`src/rtl/game_fsm_pkg.sv`:
```
// rtl/game_fsm_pkg.sv - shared state, phase, player and button-priority definitions for game_fsm
package game_fsm_pkg;

    typedef enum logic [1:0] {
        S_SELECT_P1,
        S_SELECT_P2,
        S_PLAY,
        S_WIN
    } state_t;

    typedef enum logic [1:0] {
        PH_IDLE,
        PH_WRITE,
        PH_CHECK
    } play_phase_t;

    typedef logic player_t;
    localparam player_t P1 = 1'b0;
    localparam player_t P2 = 1'b1;

    // Single winning button after priority resolution
    typedef enum logic [2:0] {
        BTN_NONE,
        BTN_C,
        BTN_L,
        BTN_R,
        BTN_U,
        BTN_D
    } btn_t;

    // Only the highest-priority pulse acts: c > l > r > u > d
    function automatic btn_t btn_decode(input logic c, input logic l, input logic r,
                                        input logic u, input logic d);
        if (c) return BTN_C;
        if (l) return BTN_L;
        if (r) return BTN_R;
        if (u) return BTN_U;
        if (d) return BTN_D;
        return BTN_NONE;
    endfunction

endpackage

```
`src/rtl/game_fsm_cursor_ctrl.sv`:
```
// rtl/game_fsm_cursor_ctrl.sv - saturating board cursor with centre load
module game_fsm_cursor_ctrl #(
    parameter int BOARD_SIZE = 15,
    parameter int CW = $clog2(BOARD_SIZE)
) (
    input  logic          clk,
    input  logic          rst,
    input  logic          en,
    input  logic          load,
    input  logic          left,
    input  logic          right,
    input  logic          up,
    input  logic          down,
    output logic [CW-1:0] x,
    output logic [CW-1:0] y
);

    localparam logic [CW-1:0] CENTRE = CW'(BOARD_SIZE / 2);
    localparam logic [CW-1:0] EDGE   = CW'(BOARD_SIZE - 1);

    // Move one cell per pulse, clamping at the board edges; moves are one-hot from the caller
    always_ff @(posedge clk) begin
        if (rst || load) begin
            x <= CENTRE;
            y <= CENTRE;
        end else if (en) begin
            if (left) begin
                if (x != '0) x <= x - 1'b1;
            end else if (right) begin
                if (x != EDGE) x <= x + 1'b1;
            end else if (up) begin
                if (y != '0) y <= y - 1'b1;
            end else if (down) begin
                if (y != EDGE) y <= y + 1'b1;
            end
        end
    end

endmodule

```
`src/rtl/game_fsm.sv`:
```
// rtl/game_fsm.sv - top-level game controller; optional turn timer under GAME_TURN_TIMER_EN
module game_fsm
    import game_fsm_pkg::*;
#(
    parameter int BOARD_SIZE          = 15,
    parameter int NUM_AVATARS         = 4,
    parameter int TURN_TIMEOUT_CYCLES = 1000000000,
    localparam int CW = $clog2(BOARD_SIZE),
    localparam int AW = $clog2(NUM_AVATARS)
) (
    input  logic          clk,
    input  logic          rst,
    input  logic          btn_l,
    input  logic          btn_r,
    input  logic          btn_u,
    input  logic          btn_d,
    input  logic          btn_c,
    input  logic          cell_occupied,
    input  logic          place_ready,
    input  logic          check_done,
    input  logic          check_win,
    output state_t        state,
    output logic [CW-1:0] cursor_x,
    output logic [CW-1:0] cursor_y,
    output logic [AW-1:0] p1_avatar,
    output logic [AW-1:0] p2_avatar,
    output logic          cur_player,
    output logic          place_valid,
    output logic [CW-1:0] place_x,
    output logic [CW-1:0] place_y,
    output logic          place_player,
    output logic          check_start,
    output logic          winner,
    output logic          draw,
    output logic          clear_board
);

    localparam int MCW = $clog2(BOARD_SIZE * BOARD_SIZE + 1);
    localparam logic [MCW-1:0] CELLS      = MCW'(BOARD_SIZE * BOARD_SIZE);
    localparam logic [AW-1:0]  AVATAR_MAX = AW'(NUM_AVATARS - 1);

`ifdef GAME_TURN_TIMER_EN
    localparam int TW = $clog2(TURN_TIMEOUT_CYCLES + 1);
    localparam logic [TW-1:0] TIMER_LAST = TW'(TURN_TIMEOUT_CYCLES - 1);
    logic [TW-1:0] turn_timer;
`else
    localparam int unused_turn_timeout = TURN_TIMEOUT_CYCLES;
`endif

    play_phase_t    phase;
    logic [MCW-1:0] move_count;
    btn_t           btn;

    assign btn = btn_decode(btn_c, btn_l, btn_r, btn_u, btn_d);

    function automatic logic [AW-1:0] av_inc(input logic [AW-1:0] v);
        return (v == AVATAR_MAX) ? '0 : v + 1'b1;
    endfunction

    function automatic logic [AW-1:0] av_dec(input logic [AW-1:0] v);
        return (v == '0) ? AVATAR_MAX : v - 1'b1;
    endfunction

    // Step P2's avatar, hopping over the one P1 already owns
    function automatic logic [AW-1:0] av_step_skip(input logic [AW-1:0] v,
                                                   input logic [AW-1:0] avoid,
                                                   input logic          fwd);
        logic [AW-1:0] n;
        n = fwd ? av_inc(v) : av_dec(v);
        if (n == avoid) n = fwd ? av_inc(n) : av_dec(n);
        return n;
    endfunction

    // Cursor only moves while the current player is choosing a cell
    game_fsm_cursor_ctrl #(
        .BOARD_SIZE(BOARD_SIZE),
        .CW        (CW)
    ) u_cursor (
        .clk  (clk),
        .rst  (rst),
        .en   (state == S_PLAY && phase == PH_IDLE),
        .load (state == S_WIN && btn == BTN_C),
        .left (btn == BTN_L),
        .right(btn == BTN_R),
        .up   (btn == BTN_U),
        .down (btn == BTN_D),
        .x    (cursor_x),
        .y    (cursor_y)
    );

    // Main game sequencer: selection, placement handshake, win check, game over
    always_ff @(posedge clk) begin
        if (rst) begin
            state        <= S_SELECT_P1;
            phase        <= PH_IDLE;
            p1_avatar    <= '0;
            p2_avatar    <= AW'(1);
            cur_player   <= P1;
            place_valid  <= 1'b0;
            place_x      <= '0;
            place_y      <= '0;
            place_player <= P1;
            check_start  <= 1'b0;
            winner       <= P1;
            draw         <= 1'b0;
            clear_board  <= 1'b1;
            move_count   <= '0;
`ifdef GAME_TURN_TIMER_EN
            turn_timer   <= '0;
`endif
        end else begin
            clear_board <= 1'b0;
            check_start <= 1'b0;

            case (state)
                S_SELECT_P1: begin
                    case (btn)
                        BTN_C: begin
                            state     <= S_SELECT_P2;
                            p2_avatar <= av_inc(p1_avatar);
                        end
                        BTN_L:   p1_avatar <= av_dec(p1_avatar);
                        BTN_R:   p1_avatar <= av_inc(p1_avatar);
                        default: ;
                    endcase
                end

                S_SELECT_P2: begin
                    case (btn)
                        BTN_C: begin
                            state      <= S_PLAY;
                            phase      <= PH_IDLE;
                            cur_player <= P1;
                        end
                        BTN_L:   p2_avatar <= av_step_skip(p2_avatar, p1_avatar, 1'b0);
                        BTN_R:   p2_avatar <= av_step_skip(p2_avatar, p1_avatar, 1'b1);
                        default: ;
                    endcase
                end

                S_PLAY: begin
                    case (phase)
                        PH_IDLE: begin
                            if (btn == BTN_C && !cell_occupied) begin
                                place_x      <= cursor_x;
                                place_y      <= cursor_y;
                                place_player <= cur_player;
                                place_valid  <= 1'b1;
                                phase        <= PH_WRITE;
                            end
`ifdef GAME_TURN_TIMER_EN
                            else if (turn_timer == TIMER_LAST) begin
                                cur_player <= ~cur_player;
                                turn_timer <= '0;
                            end else begin
                                turn_timer <= turn_timer + 1'b1;
                            end
`endif
                        end

                        PH_WRITE: begin
                            if (place_valid && place_ready) begin
                                place_valid <= 1'b0;
                                check_start <= 1'b1;
                                if (move_count != CELLS) move_count <= move_count + 1'b1;
                                phase       <= PH_CHECK;
                            end
                        end

                        PH_CHECK: begin
                            // The start-pulse cycle is skipped so a stale done cannot be taken
                            if (check_done && !check_start) begin
                                if (check_win) begin
                                    winner <= place_player;
                                    state  <= S_WIN;
                                end else if (move_count == CELLS) begin
                                    draw  <= 1'b1;
                                    state <= S_WIN;
                                end else begin
                                    cur_player <= ~cur_player;
                                    phase      <= PH_IDLE;
`ifdef GAME_TURN_TIMER_EN
                                    turn_timer <= '0;
`endif
                                end
                            end
                        end

                        default: phase <= PH_IDLE;
                    endcase
                end

                S_WIN: begin
                    if (btn == BTN_C) begin
                        state       <= S_SELECT_P1;
                        clear_board <= 1'b1;
                        move_count  <= '0;
                        winner      <= P1;
                        draw        <= 1'b0;
                        phase       <= PH_IDLE;
                    end
                end

                default: state <= S_SELECT_P1;
            endcase

`ifdef GAME_TURN_TIMER_EN
            if (state != S_PLAY) turn_timer <= '0;
`endif
        end
    end

endmodule
```
`config.mk`:
```
export PLATFORM = asap7
export DESIGN_NAME = game_fsm
export DESIGN_NICKNAME = d
export VERILOG_FILES = /design/src/rtl/game_fsm_pkg.sv /design/src/rtl/game_fsm_cursor_ctrl.sv /design/src/rtl/game_fsm.sv
export SDC_FILE = /design/constraint.sdc
export NUM_CORES = 1
export LEC_CHECK = 0
export ABC_AREA = 1
export BUFFER_PORTS_ARGS = -buffer_cell BUFx4_ASAP7_75t_R
export CORE_ASPECT_RATIO = 0.6
export CORE_MARGIN = 1
export CORE_UTILIZATION = 53
export CORNER = BC
export DETAILED_ROUTE_END_ITERATION = 6
export GPL_ROUTABILITY_DRIVEN = 1
export PLACE_DENSITY = 0.75
export SKIP_CTS_REPAIR_TIMING = 1
export SLEW_MARGIN = 20
export SYNTH_ARGS = -nofsm -noshare
export SYNTH_HDL_FRONTEND = slang
export SYNTH_HIERARCHICAL = 1
export SYNTH_MINIMUM_KEEP_SIZE = 0
export SYNTH_SLANG_ARGS = --single-unit
```
`constraint.sdc`:
```
# times in ps, capacitances in fF
create_clock -name clk -period 190 [get_ports clk]
set_clock_uncertainty 5 [all_clocks]
set_input_delay 0 -clock clk [delete_from_list [all_inputs] [get_ports clk]]
set_output_delay 0 -clock clk [all_outputs]
set_load 2 [all_outputs]
```
`asap7_excerpts/config.mk`:
```
# Some lines of asap7/config.mk
# The design's config.mk overrides what is set with ?=.
export DONT_USE_CELLS          = *x1p*_ASAP7* *xp*_ASAP7*
export DONT_USE_CELLS          += SDF* ICG*
export IO_PLACER_H             ?= M4
export IO_PLACER_V             ?= M5
export PLACE_DENSITY ?= 0.60
export MIN_ROUTING_LAYER       ?= M2
export MIN_CLK_ROUTING_LAYER   ?= M4
export MAX_ROUTING_LAYER       ?= M7
```
`asap7_excerpts/tech.lef`:
```
# Some lines of asap7/lef/asap7_tech_1x_201209.lef
LAYER M2
  TYPE ROUTING ;
  DIRECTION HORIZONTAL ;
  WIDTH 0.018 ;
  PITCH 0.045 0.036 ;
END M2
LAYER M3
  TYPE ROUTING ;
  DIRECTION VERTICAL ;
  PITCH 0.036 ;
  WIDTH 0.018 ;
END M3
LAYER M4
  TYPE ROUTING ;
  DIRECTION HORIZONTAL ;
  PITCH 0.048 ;
  WIDTH 0.024 ;
END M4
LAYER M5
  TYPE ROUTING ;
  DIRECTION VERTICAL ;
  PITCH 0.048 ;
  WIDTH 0.024 ;
END M5
LAYER M6
  TYPE ROUTING ;
  DIRECTION HORIZONTAL ;
  PITCH 0.064 ;
  WIDTH 0.032 ;
END M6
LAYER M7
  TYPE ROUTING ;
  DIRECTION VERTICAL ;
  PITCH 0.064 ;
  WIDTH 0.032 ;
  TYPE ROUTING ;
  DIRECTION VERTICAL ;
END M7
# Some lines of asap7/lef/asap7sc7p5t_28_R_1x_220121a.lef
SITE asap7sc7p5t
  CLASS CORE ;
  SIZE 0.054 BY 0.270 ;
END asap7sc7p5t
```
`asap7_excerpts/setRC.tcl`:
```
# Some lines of asap7/setRC.tcl
# kohm/um and fF/um, for estimates until the routed wires are extracted.
set_layer_rc -layer M2 -resistance 4.62311E-02 -capacitance 1.84542E-01
set_layer_rc -layer M3 -resistance 3.63251E-02 -capacitance 1.53955E-01
set_layer_rc -layer M4 -resistance 2.03083E-02 -capacitance 1.89434E-01
set_layer_rc -layer M5 -resistance 1.93005E-02 -capacitance 1.71593E-01
set_layer_rc -layer M6 -resistance 1.18619E-02 -capacitance 1.76146E-01
set_layer_rc -layer M7 -resistance 1.25311E-02 -capacitance 1.47030E-01
set_wire_rc -signal -resistance 3.23151E-02 -capacitance 1.73323E-01
set_wire_rc -clock -resistance 5.13971E-02 -capacitance 1.44549E-01
```
`asap7_excerpts/cells.lib`:
```
/* An excerpt, not the whole library; the values are those that the flow read. Cells: for some kinds
   of gate, the type with the most total area after synthesis. Some cells of the worst setup path
   after synthesis are included. Delay tables are given for some arcs of that path. All files have
   the units and conditions of the first. Everything else is left out. */
/* asap7/lib/NLDM/asap7sc7p5t_AO_RVT_FF_nldm_211120.lib.gz */
library (asap7sc7p5t_AO_RVT_FF_nldm_211120) {
  delay_model : table_lookup;
  capacitive_load_unit (1,ff);
  leakage_power_unit : "1pW";
  time_unit : "1ps";
  voltage_unit : "1V";
  nom_temperature : 0;
  nom_voltage : 0.77;
  operating_conditions (PVT_0P77V_0C) {
    process : 1;
    temperature : 0;
    voltage : 0.77;
  }
  cell (AOI21x1_ASAP7_75t_R) {
    area : 0.11664;
    leakage_power () {
      value : 80.7926;
    }
    pin (Y) {
      direction : output;
      function : "(!A1 * !B) + (!A2 * !B)";
      max_capacitance : 23.04;
    }
    pin (A1) {
      direction : input;
      capacitance : 1.23979;
    }
    pin (A2) {
      direction : input;
      capacitance : 1.08977;
    }
    pin (B) {
      direction : input;
      capacitance : 1.24162;
    }
  }
}
/* asap7/lib/NLDM/asap7sc7p5t_INVBUF_RVT_FF_nldm_220122.lib.gz */
library (asap7sc7p5t_INVBUF_RVT_FF_nldm_211120) {
  lu_table_template (delay_template_7x7_x1) {
    variable_1 : input_net_transition;
    variable_2 : total_output_net_capacitance;
  }
  cell (BUFx6f_ASAP7_75t_R) {
    area : 0.1458;
    pin (Y) {
      direction : output;
      function : "A";
      max_capacitance : 184.32;
      timing () {
        related_pin : "A";
        timing_sense : positive_unate;
        timing_type : combinational;
        cell_rise (delay_template_7x7_x1) {
          index_1 ("5, 10, 20, 40, 80, 160, 320");
          index_2 ("2.88, 5.76, 11.52, 23.04, 46.08, 92.16, 184.32");
          values ( \
            "11.1796, 12.8783, 15.8158, 21.211, 31.6714, 52.4367, 93.878", \
            "12.7552, 14.4453, 17.3573, 22.7503, 33.1754, 54.0266, 95.4381", \
            "15.2904, 17.0001, 19.9247, 25.3504, 35.7968, 56.5456, 97.9057", \
            "18.7636, 20.5212, 23.5191, 28.9429, 39.4394, 60.216, 101.649", \
            "23.2679, 25.1298, 28.2278, 33.6601, 44.03, 64.9119, 106.453", \
            "28.7549, 30.8306, 34.1025, 39.6278, 50.11, 70.8639, 112.367", \
            "34.8474, 37.2272, 40.9109, 46.8083, 57.3144, 77.7961, 119.399" \
          );
        }
      }
    }
    pin (A) {
      direction : input;
      capacitance : 1.33316;
    }
  }
}
/* asap7/lib/NLDM/asap7sc7p5t_OA_RVT_FF_nldm_211120.lib.gz */
library (asap7sc7p5t_OA_RVT_FF_nldm_211120) {
  cell (OA21x2_ASAP7_75t_R) {
    area : 0.10206;
    leakage_power () {
      value : 118.393;
    }
    pin (Y) {
      direction : output;
      function : "(A1 * B) + (A2 * B)";
      max_capacitance : 92.16;
    }
    pin (A1) {
      direction : input;
      capacitance : 0.618357;
    }
    pin (A2) {
      direction : input;
      capacitance : 0.64849;
    }
    pin (B) {
      direction : input;
      capacitance : 0.636321;
    }
  }
}
/* asap7/lib/NLDM/asap7sc7p5t_SIMPLE_RVT_FF_nldm_211120.lib.gz */
library (asap7sc7p5t_SIMPLE_RVT_FF_nldm_250407) {
  lu_table_template (delay_template_7x7) {
    variable_1 : input_net_transition;
    variable_2 : total_output_net_capacitance;
  }
  cell (AND3x1_ASAP7_75t_R) {
    area : 0.08748;
    pin (Y) {
      direction : output;
      function : "(A * B * C)";
      max_capacitance : 46.08;
      timing () {
        related_pin : "A";
        timing_sense : positive_unate;
        timing_type : combinational;
        cell_rise (delay_template_7x7) {
          index_1 ("5, 10, 20, 40, 80, 160, 320");
          index_2 ("0.72, 1.44, 2.88, 5.76, 11.52, 23.04, 46.08");
          values ( \
            "16.0344, 18.6404, 23.0903, 31.0843, 46.3355, 76.5464, 136.823", \
            "17.3127, 19.9042, 24.3472, 32.3537, 47.6155, 77.8285, 138.107", \
            "19.8466, 22.4517, 26.9087, 34.9106, 50.1874, 80.3965, 140.697", \
            "23.2598, 25.891, 30.4629, 38.6268, 53.9673, 84.1819, 144.492", \
            "28.0943, 30.7526, 35.2763, 43.4149, 58.9087, 89.3045, 149.595", \
            "34.8629, 37.6854, 42.2992, 50.426, 65.7889, 96.2693, 156.899", \
            "44.3464, 47.5245, 52.4611, 60.7998, 76.2058, 106.644, 167.15" \
          );
        }
      }
    }
    pin (A) {
      direction : input;
      capacitance : 0.653322;
    }
    pin (B) {
      direction : input;
      capacitance : 0.612447;
    }
    pin (C) {
      direction : input;
      capacitance : 0.645417;
    }
  }
  cell (NAND2x1_ASAP7_75t_R) {
    area : 0.08748;
    cell_leakage_power : 73.0228;
    leakage_power () {
      value : 73.0228;
    }
    pin (Y) {
      direction : output;
      function : "(!A) + (!B)";
      max_capacitance : 46.08;
    }
    pin (A) {
      direction : input;
      capacitance : 1.07898;
    }
    pin (B) {
      direction : input;
      capacitance : 1.08055;
    }
  }
  cell (NOR2x1_ASAP7_75t_R) {
    area : 0.08748;
    cell_leakage_power : 45.8729;
    leakage_power () {
      value : 45.8729;
    }
    pin (Y) {
      direction : output;
      function : "(!A * !B)";
      max_capacitance : 46.08;
    }
    pin (A) {
      direction : input;
      capacitance : 1.08944;
    }
    pin (B) {
      direction : input;
      capacitance : 1.10419;
    }
  }
  cell (NOR2x2_ASAP7_75t_R) {
    area : 0.1458;
    pin (Y) {
      direction : output;
      function : "(!A * !B)";
      max_capacitance : 92.16;
      timing () {
        related_pin : "B";
        timing_sense : negative_unate;
        timing_type : combinational;
        cell_rise (delay_template_7x7) {
          index_1 ("5, 10, 20, 40, 80, 160, 320");
          index_2 ("1.44, 2.88, 5.76, 11.52, 23.04, 46.08, 92.16");
          values ( \
            "6.09016, 8.06951, 11.8775, 19.3542, 34.1921, 63.8194, 123.039", \
            "7.48035, 9.57951, 13.4041, 20.9057, 35.7729, 65.4195, 124.63", \
            "9.25752, 12.0381, 16.54, 24.08, 38.9748, 68.6449, 127.871", \
            "11.6423, 15.2468, 21.14, 30.3126, 45.4381, 75.0007, 134.34", \
            "14.76, 19.5049, 27.2185, 39.2934, 57.8292, 88.1072, 147.358", \
            "18.9692, 25.131, 35.1373, 51.0353, 75.4672, 112.901, 173.518", \
            "24.5708, 32.5985, 45.5831, 66.4232, 98.5469, 147.987, 223.113" \
          );
        }
      }
    }
    pin (A) {
      direction : input;
      capacitance : 2.10831;
    }
    pin (B) {
      direction : input;
      capacitance : 2.22658;
    }
  }
}
/* asap7/lib/NLDM/asap7sc7p5t_SEQ_RVT_FF_nldm_220123.lib */
library (asap7sc7p5t_SEQ_RVT_FF_nldm_220123) {
  cell (DFFHQNx1_ASAP7_75t_R) {
    area : 0.2916;
    leakage_power () {
      value : 150.698;
    }
    pin (QN) {
      direction : output;
      function : "IQN";
      max_capacitance : 46.08;
    }
    pin (CLK) {
      direction : input;
      capacitance : 0.52201;
    }
    pin (D) {
      direction : input;
      capacitance : 0.62135;
    }
    ff (IQN,IQNN) {
      clocked_on : "CLK";
      next_state : "!D";
    }
  }
}
```
* Word-level counts from Yosys, hierarchy flattened
Cells that the tools add are included.
** Word-level totals
- Register bits after elaboration :: 39
- Bits of input ports :: 11
- Output and inout bits :: 29
- Word-level logic and storage cells :: 199
** Operators by class
- Add/sub/neg operators :: 11
- Eq/ne operators :: 43
- Multiplexer cells :: 86
- Bitwise gates (word level) :: 5
- Reduce and logical (&&, ||, !) cells :: 38
** Operators by type and width (count)
- $mux 2 :: 21
- $mux 1 :: 32
- $mux 4 :: 8
- $mux 8 :: 4
- $mux 3 :: 10
- $reduce_and 6->1 :: 4
- $ne 2x1->1 const B :: 9
- $reduce_bool 2->1 :: 9
- $ne 2x2->1 const B :: 8
- $pmux 2 s2 :: 4
- $pmux 8 s2 :: 1
- $eq 2x2->1 const B :: 6
- $ne 3x3->1 const B :: 4
- $logic_not 2->1 :: 5
- $reduce_and 5->1 :: 2
- $add 4x1->4 const B :: 2
- $add 8x1->8 const B :: 1
- $eq 8x8->1 const B :: 1
- $ne 4x4->1 const B :: 2
- $ne 8x8->1 const B :: 1
- $pmux 1 s2 :: 4
- $pmux 2 s4 :: 1
- $reduce_and 4->1 :: 2
- $reduce_bool 4->1 :: 2
- 20 further kinds :: 40

* Longest topological paths before layout
- Word-level depth :: 21
- Mapped depth :: 10
- Depth with buffers taken out :: 9

* Cells and area by module
The synthesis kept the hierarchy.
** By module, submodules not included
- game_fsm :: times used 1, cells each 254, area each 29.218 um^2, sequential area each 9.040 um^2
- game_fsm_cursor_ctrl :: times used 1, cells each 81, area each 10.119 um^2, sequential area each 2.333 um^2

* Worst setup path before layout
OpenSTA, ideal clock, no wires.
- Kind :: flip-flop to flip-flop
- Start :: register state[0]
- End :: register u_cursor.y[3]
- Setup time :: 15.3 ps
- Data arrival time :: 180.6 ps
- Data required time :: 169.7 ps
- Setup slack :: -10.9 ps
- Cell stages (with the launch flop) :: 11
- Path buffers :: 1
- Period minus slack after synthesis :: 200.9 ps
- Path through :: DFFHQNx1 > BUFx6f > INVx8 > NOR2x2 > AND3x1 > OAI21x1 > NOR2x2 > OAI21x1 > OAI21x1 > NAND2x1 > NOR2x2
** On the way
- Word-level cells in the longest chain between the ends :: 3
- Elaborated cells between the ends (all ways) :: 6
- Classes of those cells :: 2 x eq/ne; 4 x reduce/logical
** RTL lines
- start: declaration :: RTL line game_fsm.sv:22 : output state_t state,
- start signal: assignment :: RTL line game_fsm.sv:94 : state <= S_SELECT_P1;
- start signal: assignment :: RTL line game_fsm.sv:119 : state <= S_SELECT_P2;
- start signal: assignment :: RTL line game_fsm.sv:131 : state <= S_PLAY;
- $eq 2x2->1 (on tied branches) :: RTL line game_fsm.sv:81, game_fsm.sv:82
- $logic_and 1x1->1 (on tied branches) :: RTL line game_fsm.sv:81, game_fsm.sv:82
- $reduce_and 6->1 (no line) / $logic_or 1x1->1 (equally long branches)
- end signal: assignment :: RTL line game_fsm_cursor_ctrl.sv:32 : if (y != '0) y <= y - 1'b1;
- end signal: assignment :: RTL line game_fsm_cursor_ctrl.sv:34 : if (y != EDGE) y <= y + 1'b1;
- end: declaration :: RTL line game_fsm_cursor_ctrl.sv:15 : output logic [CW-1:0] y
Parallel ways exist; a longest one is shown, timed or not.
A chain may end at the register's enable or synchronous reset.

* Final worst setup path
- Start :: register state[0]
- End :: register u_cursor.y[0]
Same word-level chain as after synthesis.

* The excerpt's cells in the synthesized netlist
** Cells by type
- DFFHQNx1 :: count 39, total area 11.372 um^2
- NAND2x1 :: count 41, total area 3.587 um^2
- OA21x2 :: count 33, total area 3.368 um^2
- NOR2x1 :: count 31, total area 2.712 um^2
- AOI21x1 :: count 22, total area 2.566 um^2
- NOR2x2 :: count 6, total area 0.875 um^2
- AND3x1 :: count 6, total area 0.525 um^2
- BUFx6f :: count 2, total area 0.292 um^2
- types not in the excerpt (26) :: count 155, total area 14.041 um^2
- all cells :: count 335, total area 39.337 um^2

* Cell delays on the worst setup path before layout
OpenSTA, ideal clock, no wires.
** Start of the path
- Kind :: flip-flop to flip-flop
- Launch clock arrival :: 0.0 ps
** Arcs
- DFFHQNx1 :: timing arc CLK to QN, edge in and out rise to rise, slew at the input 0.0 ps, load 1.33 fF, cell delay 35.1 ps
- BUFx6f :: timing arc A to Y, edge in and out rise to rise, slew at the input 16.7 ps, load 10.38 fF, cell delay 18.5 ps
- INVx8 :: timing arc A to Y, edge in and out rise to fall, slew at the input 13.9 ps, load 6.51 fF, cell delay 6.9 ps
- NOR2x2 :: timing arc B to Y, edge in and out fall to rise, slew at the input 8.0 ps, load 3.25 fF, cell delay 9.5 ps
- AND3x1 :: timing arc A to Y, edge in and out rise to rise, slew at the input 18.1 ps, load 4.40 fF, cell delay 30.6 ps
- OAI21x1 :: timing arc B to Y, edge in and out rise to fall, slew at the input 30.2 ps, load 2.22 fF, cell delay 15.5 ps
- NOR2x2 :: timing arc B to Y, edge in and out fall to rise, slew at the input 19.4 ps, load 1.38 fF, cell delay 9.0 ps
- OAI21x1 :: timing arc B to Y, edge in and out rise to fall, slew at the input 11.6 ps, load 7.71 fF, cell delay 22.5 ps
- OAI21x1 :: timing arc A2 to Y, edge in and out fall to rise, slew at the input 38.5 ps, load 1.08 fF, cell delay 14.4 ps
- NAND2x1 :: timing arc B to Y, edge in and out rise to fall, slew at the input 17.3 ps, load 2.22 fF, cell delay 11.4 ps
- NOR2x2 :: timing arc B to Y, edge in and out fall to rise, slew at the input 16.4 ps, load 0.62 fF, cell delay 7.2 ps
** At the end point
- Data arrival time :: 180.6 ps
- Data required time :: 169.7 ps
- Setup slack :: -10.9 ps

==> results_dict.tcl <==
set metrics [dict create \
    status "complete, no violations" \
    drtIter0Drc 69 \
    htree_levels 2 \
    nets 431 \
    ys_ff_latch 39 \
    ios 40 \
    seq_area_um2 11.4 \
    worstPathRequired_ps 215 \
    rrSetupSlack_ps 2 \
    fin_crit_sh 0.990 \
    arrival_ps 214 \
    synth_comb_area_leader "simple AND/OR/NAND/NOR gates" \
    worstSetupEndpointType "flip-flop" \
    min_path_type "in2reg" \
    netlist_area_um2 39.3 \
    min_delay_path_depth 5 \
    syn-num-nets 348 \
    clk_latency_ps 42 \
    fin_tns_setup_ps 0 \
    first_pass_iters 3 \
    synth-xor-area-share 0.0245 \
    fmax_mhz 5320 \
    cap_violations 0 \
    row_count 24 \
    yosys.area_share.simple 0.314 \
    yosysWarnings 33 \
    grt_pass1_vias 2608 \
    yosysSeqAreaShare 0.289 \
    cts_buffer_depth 2 \
    die-area_um2 114 \
    vias_per_cell 6.23 \
    power_density_nw_per_um2 18200 \
    drt-wirelength-per-cell_um 1.58 \
    dp_hpwl_um 600 \
    grt_use_total 0.0825 \
    relSlewSlack 0.817 \
    setup_viol 0 \
    finalCriticalPeriod_ps 188 \
    start_util 0.548 \
    synth_cells 335 \
    synth-compound-area-share 0.255 \
    start_kind "flip-flop" \
    cts_buffers 5 \
    n_antenna_cell 0 \
    worst-path-max-fanout 4 \
    power_leakage_nw 35.2 \
    finalHoldViolations 0 \
    layout_commonest_cell "INVx1" \
    worst_slew_pin_slew_ps 58.6 \
    routabilityCongestion 0.568 \
    vdd_drop_max_mv 7.91 \
    rsz0062_at_grt "yes" \
    core-area_um2 71.7 \
    multi_input_area_um2 23.9 \
    synth_cell_types 34 \
    wirelength_um 736 \
    worstReg2RegStart "state[0]" \
    cts-root-buf "BUFx4" \
    synth_fa_ha_area_frac 0.0104 \
    worst-r2r-cell-count 9 \
    async_flop_share 0 \
    min_to "p2_avatar[1]" \
    clkTransAtPathRegs_ps 18 \
    clock-sinks 39 \
    synth_flop_cell "DFFHQNx1" \
    final_cell_mix "54 x INVx1, 44 x BUFx4, 40 x NAND2x1, 38 x DFFHQNx1, 38 x BUFx3" \
    syn_area_per_cell_um2 0.117 \
    finalPower_uw 891 \
    drv_slew 0 \
    final_antenna_net_count 0 \
    drive_gt1_frac 0.418 \
    drc 0 \
    worstSetupPathType "reg2reg" \
    cts_tree "done" \
    grt_max_degree 14 \
    syn_to_final_growth_pct 24.3 \
    die_y_um 8.67 \
    vias 2911 \
    fillers 381 \
    overflow 0 \
    worst_hold_startpoint "btn_r" \
    r2r-end "u_cursor/y[0]" \
    grt_first_pass_wirelength_um 1230 \
    port_buffers 39 \
    die_x_um 13.1 \
]
## metal layers
layer	up-vias	wire, µm	share of wire	track usage
M1	1218	-	-	-
M2	1513	335	0.46	0.225
M3	157	299	0.41	0.129
M4	23	82	0.11	0.0290
M5	0	19	0.026	0.0216
M6	0	0	0	0
M7	-	0	0	0
## worst max-delay path by stage
| stage | depth (start not counted) | startpoint | slack (ps) | to |
|---|---|---|---|---|
| after CTS | 9 | state[0] | -3 | u_cursor/x[0] |
| after global routing | 9 | state[0] | -3 | u_cursor/y[1] |
| final | 9 | state[0] | 2 | u_cursor/y[0] |
| after floorplan | 8 | state[0] | -2 | move_count[7] |
| after global placement | 7 | state[0] | -1 | move_count[3] |
| after detailed placement | 7 | state[0] | -3 | move_count[3] |
## kinds of logic (layout without fill, tap and decap cells)
| family | count (synthesis) | in the layout |
|---|---|---|
| compound gates | 92 | 92 |
| xor+xnor | 6 | 6 |
| fa+ha+maj | 2 | 2 |
| buf+inv | 74 | 158 |
| flops | 39 | 39 |
| simple gates | 122 | 122 |
## state kept, by name (all words and copies together) (netlist names)
name	count
move_count	8
place_x	4
place_y	4
u_cursor/x	4
u_cursor/y	4
p1_avatar	2
p2_avatar	2
phase	2
state	2
check_start	1
clear_board	1
cur_player	1
draw	1
place_player	1
place_valid	1
winner	1
## synth_stat cells (6+ instances only)
library cell  count  area [µm²]
INVx1            54        2.36
NAND2x1          41        3.59
DFFHQNx1         39        11.4
OA21x2           33        3.37
NOR2x1           31        2.71
AOI21x1          22        2.57
OAI21x1          19        2.22
AND2x2           14        1.22
AO21x1           14        1.22
NAND3x1          11        1.76
BUFx2             8       0.583
AND3x1            6       0.525
NOR2x2            6       0.875
## per-stage QoR
stage	hold WS, ps	area (µm²)	instances	util	worst slack (ps)
3_5_place_dp	15.2	47.0	447	0.655	-3.49
2_1_floorplan	8.86	39.5	335	-	-1.80
3_3_place_gp	15.1	47.0	447	0.655	-1.29
5_1_grt	2.20	48.9	467	0.682	-3.17
6_report	2.05	48.9	467	0.682	1.88
4_1_cts	-31.6	47.9	455	0.668	-2.56
## layout make-up
type | count | share of cell area
clock inverter | 1 | 0.00149
clock buffer | 7 | 0.0176
multi-input combinational | 222 | 0.489
inverter | 62 | 0.0614
sequential | 39 | 0.233
timing repair buffer | 88 | 0.169
tap | 48 | 0.0286
## power breakdown
group          leakage (nW)  internal [mW]  switching [mW]  total (mW)
Clock                 0.745          0.114           0.109       0.223
Sequential             6.16          0.338          0.0225       0.361
Combinational          28.3          0.147           0.161       0.308
Total                  35.2          0.599           0.292       0.891
## worst max-delay path, stage by stage (launching register included)
cell and delay (ps):
DFFHQNx2 54, INVx8 8, NOR2x2 10, AND3x4 25
OAI21x1 8, NOR2x2 12, OAI21x1 12, BUFx3 21
NAND2x1 9, NAND3x1 10
Power figures use the tool's default switching activity.
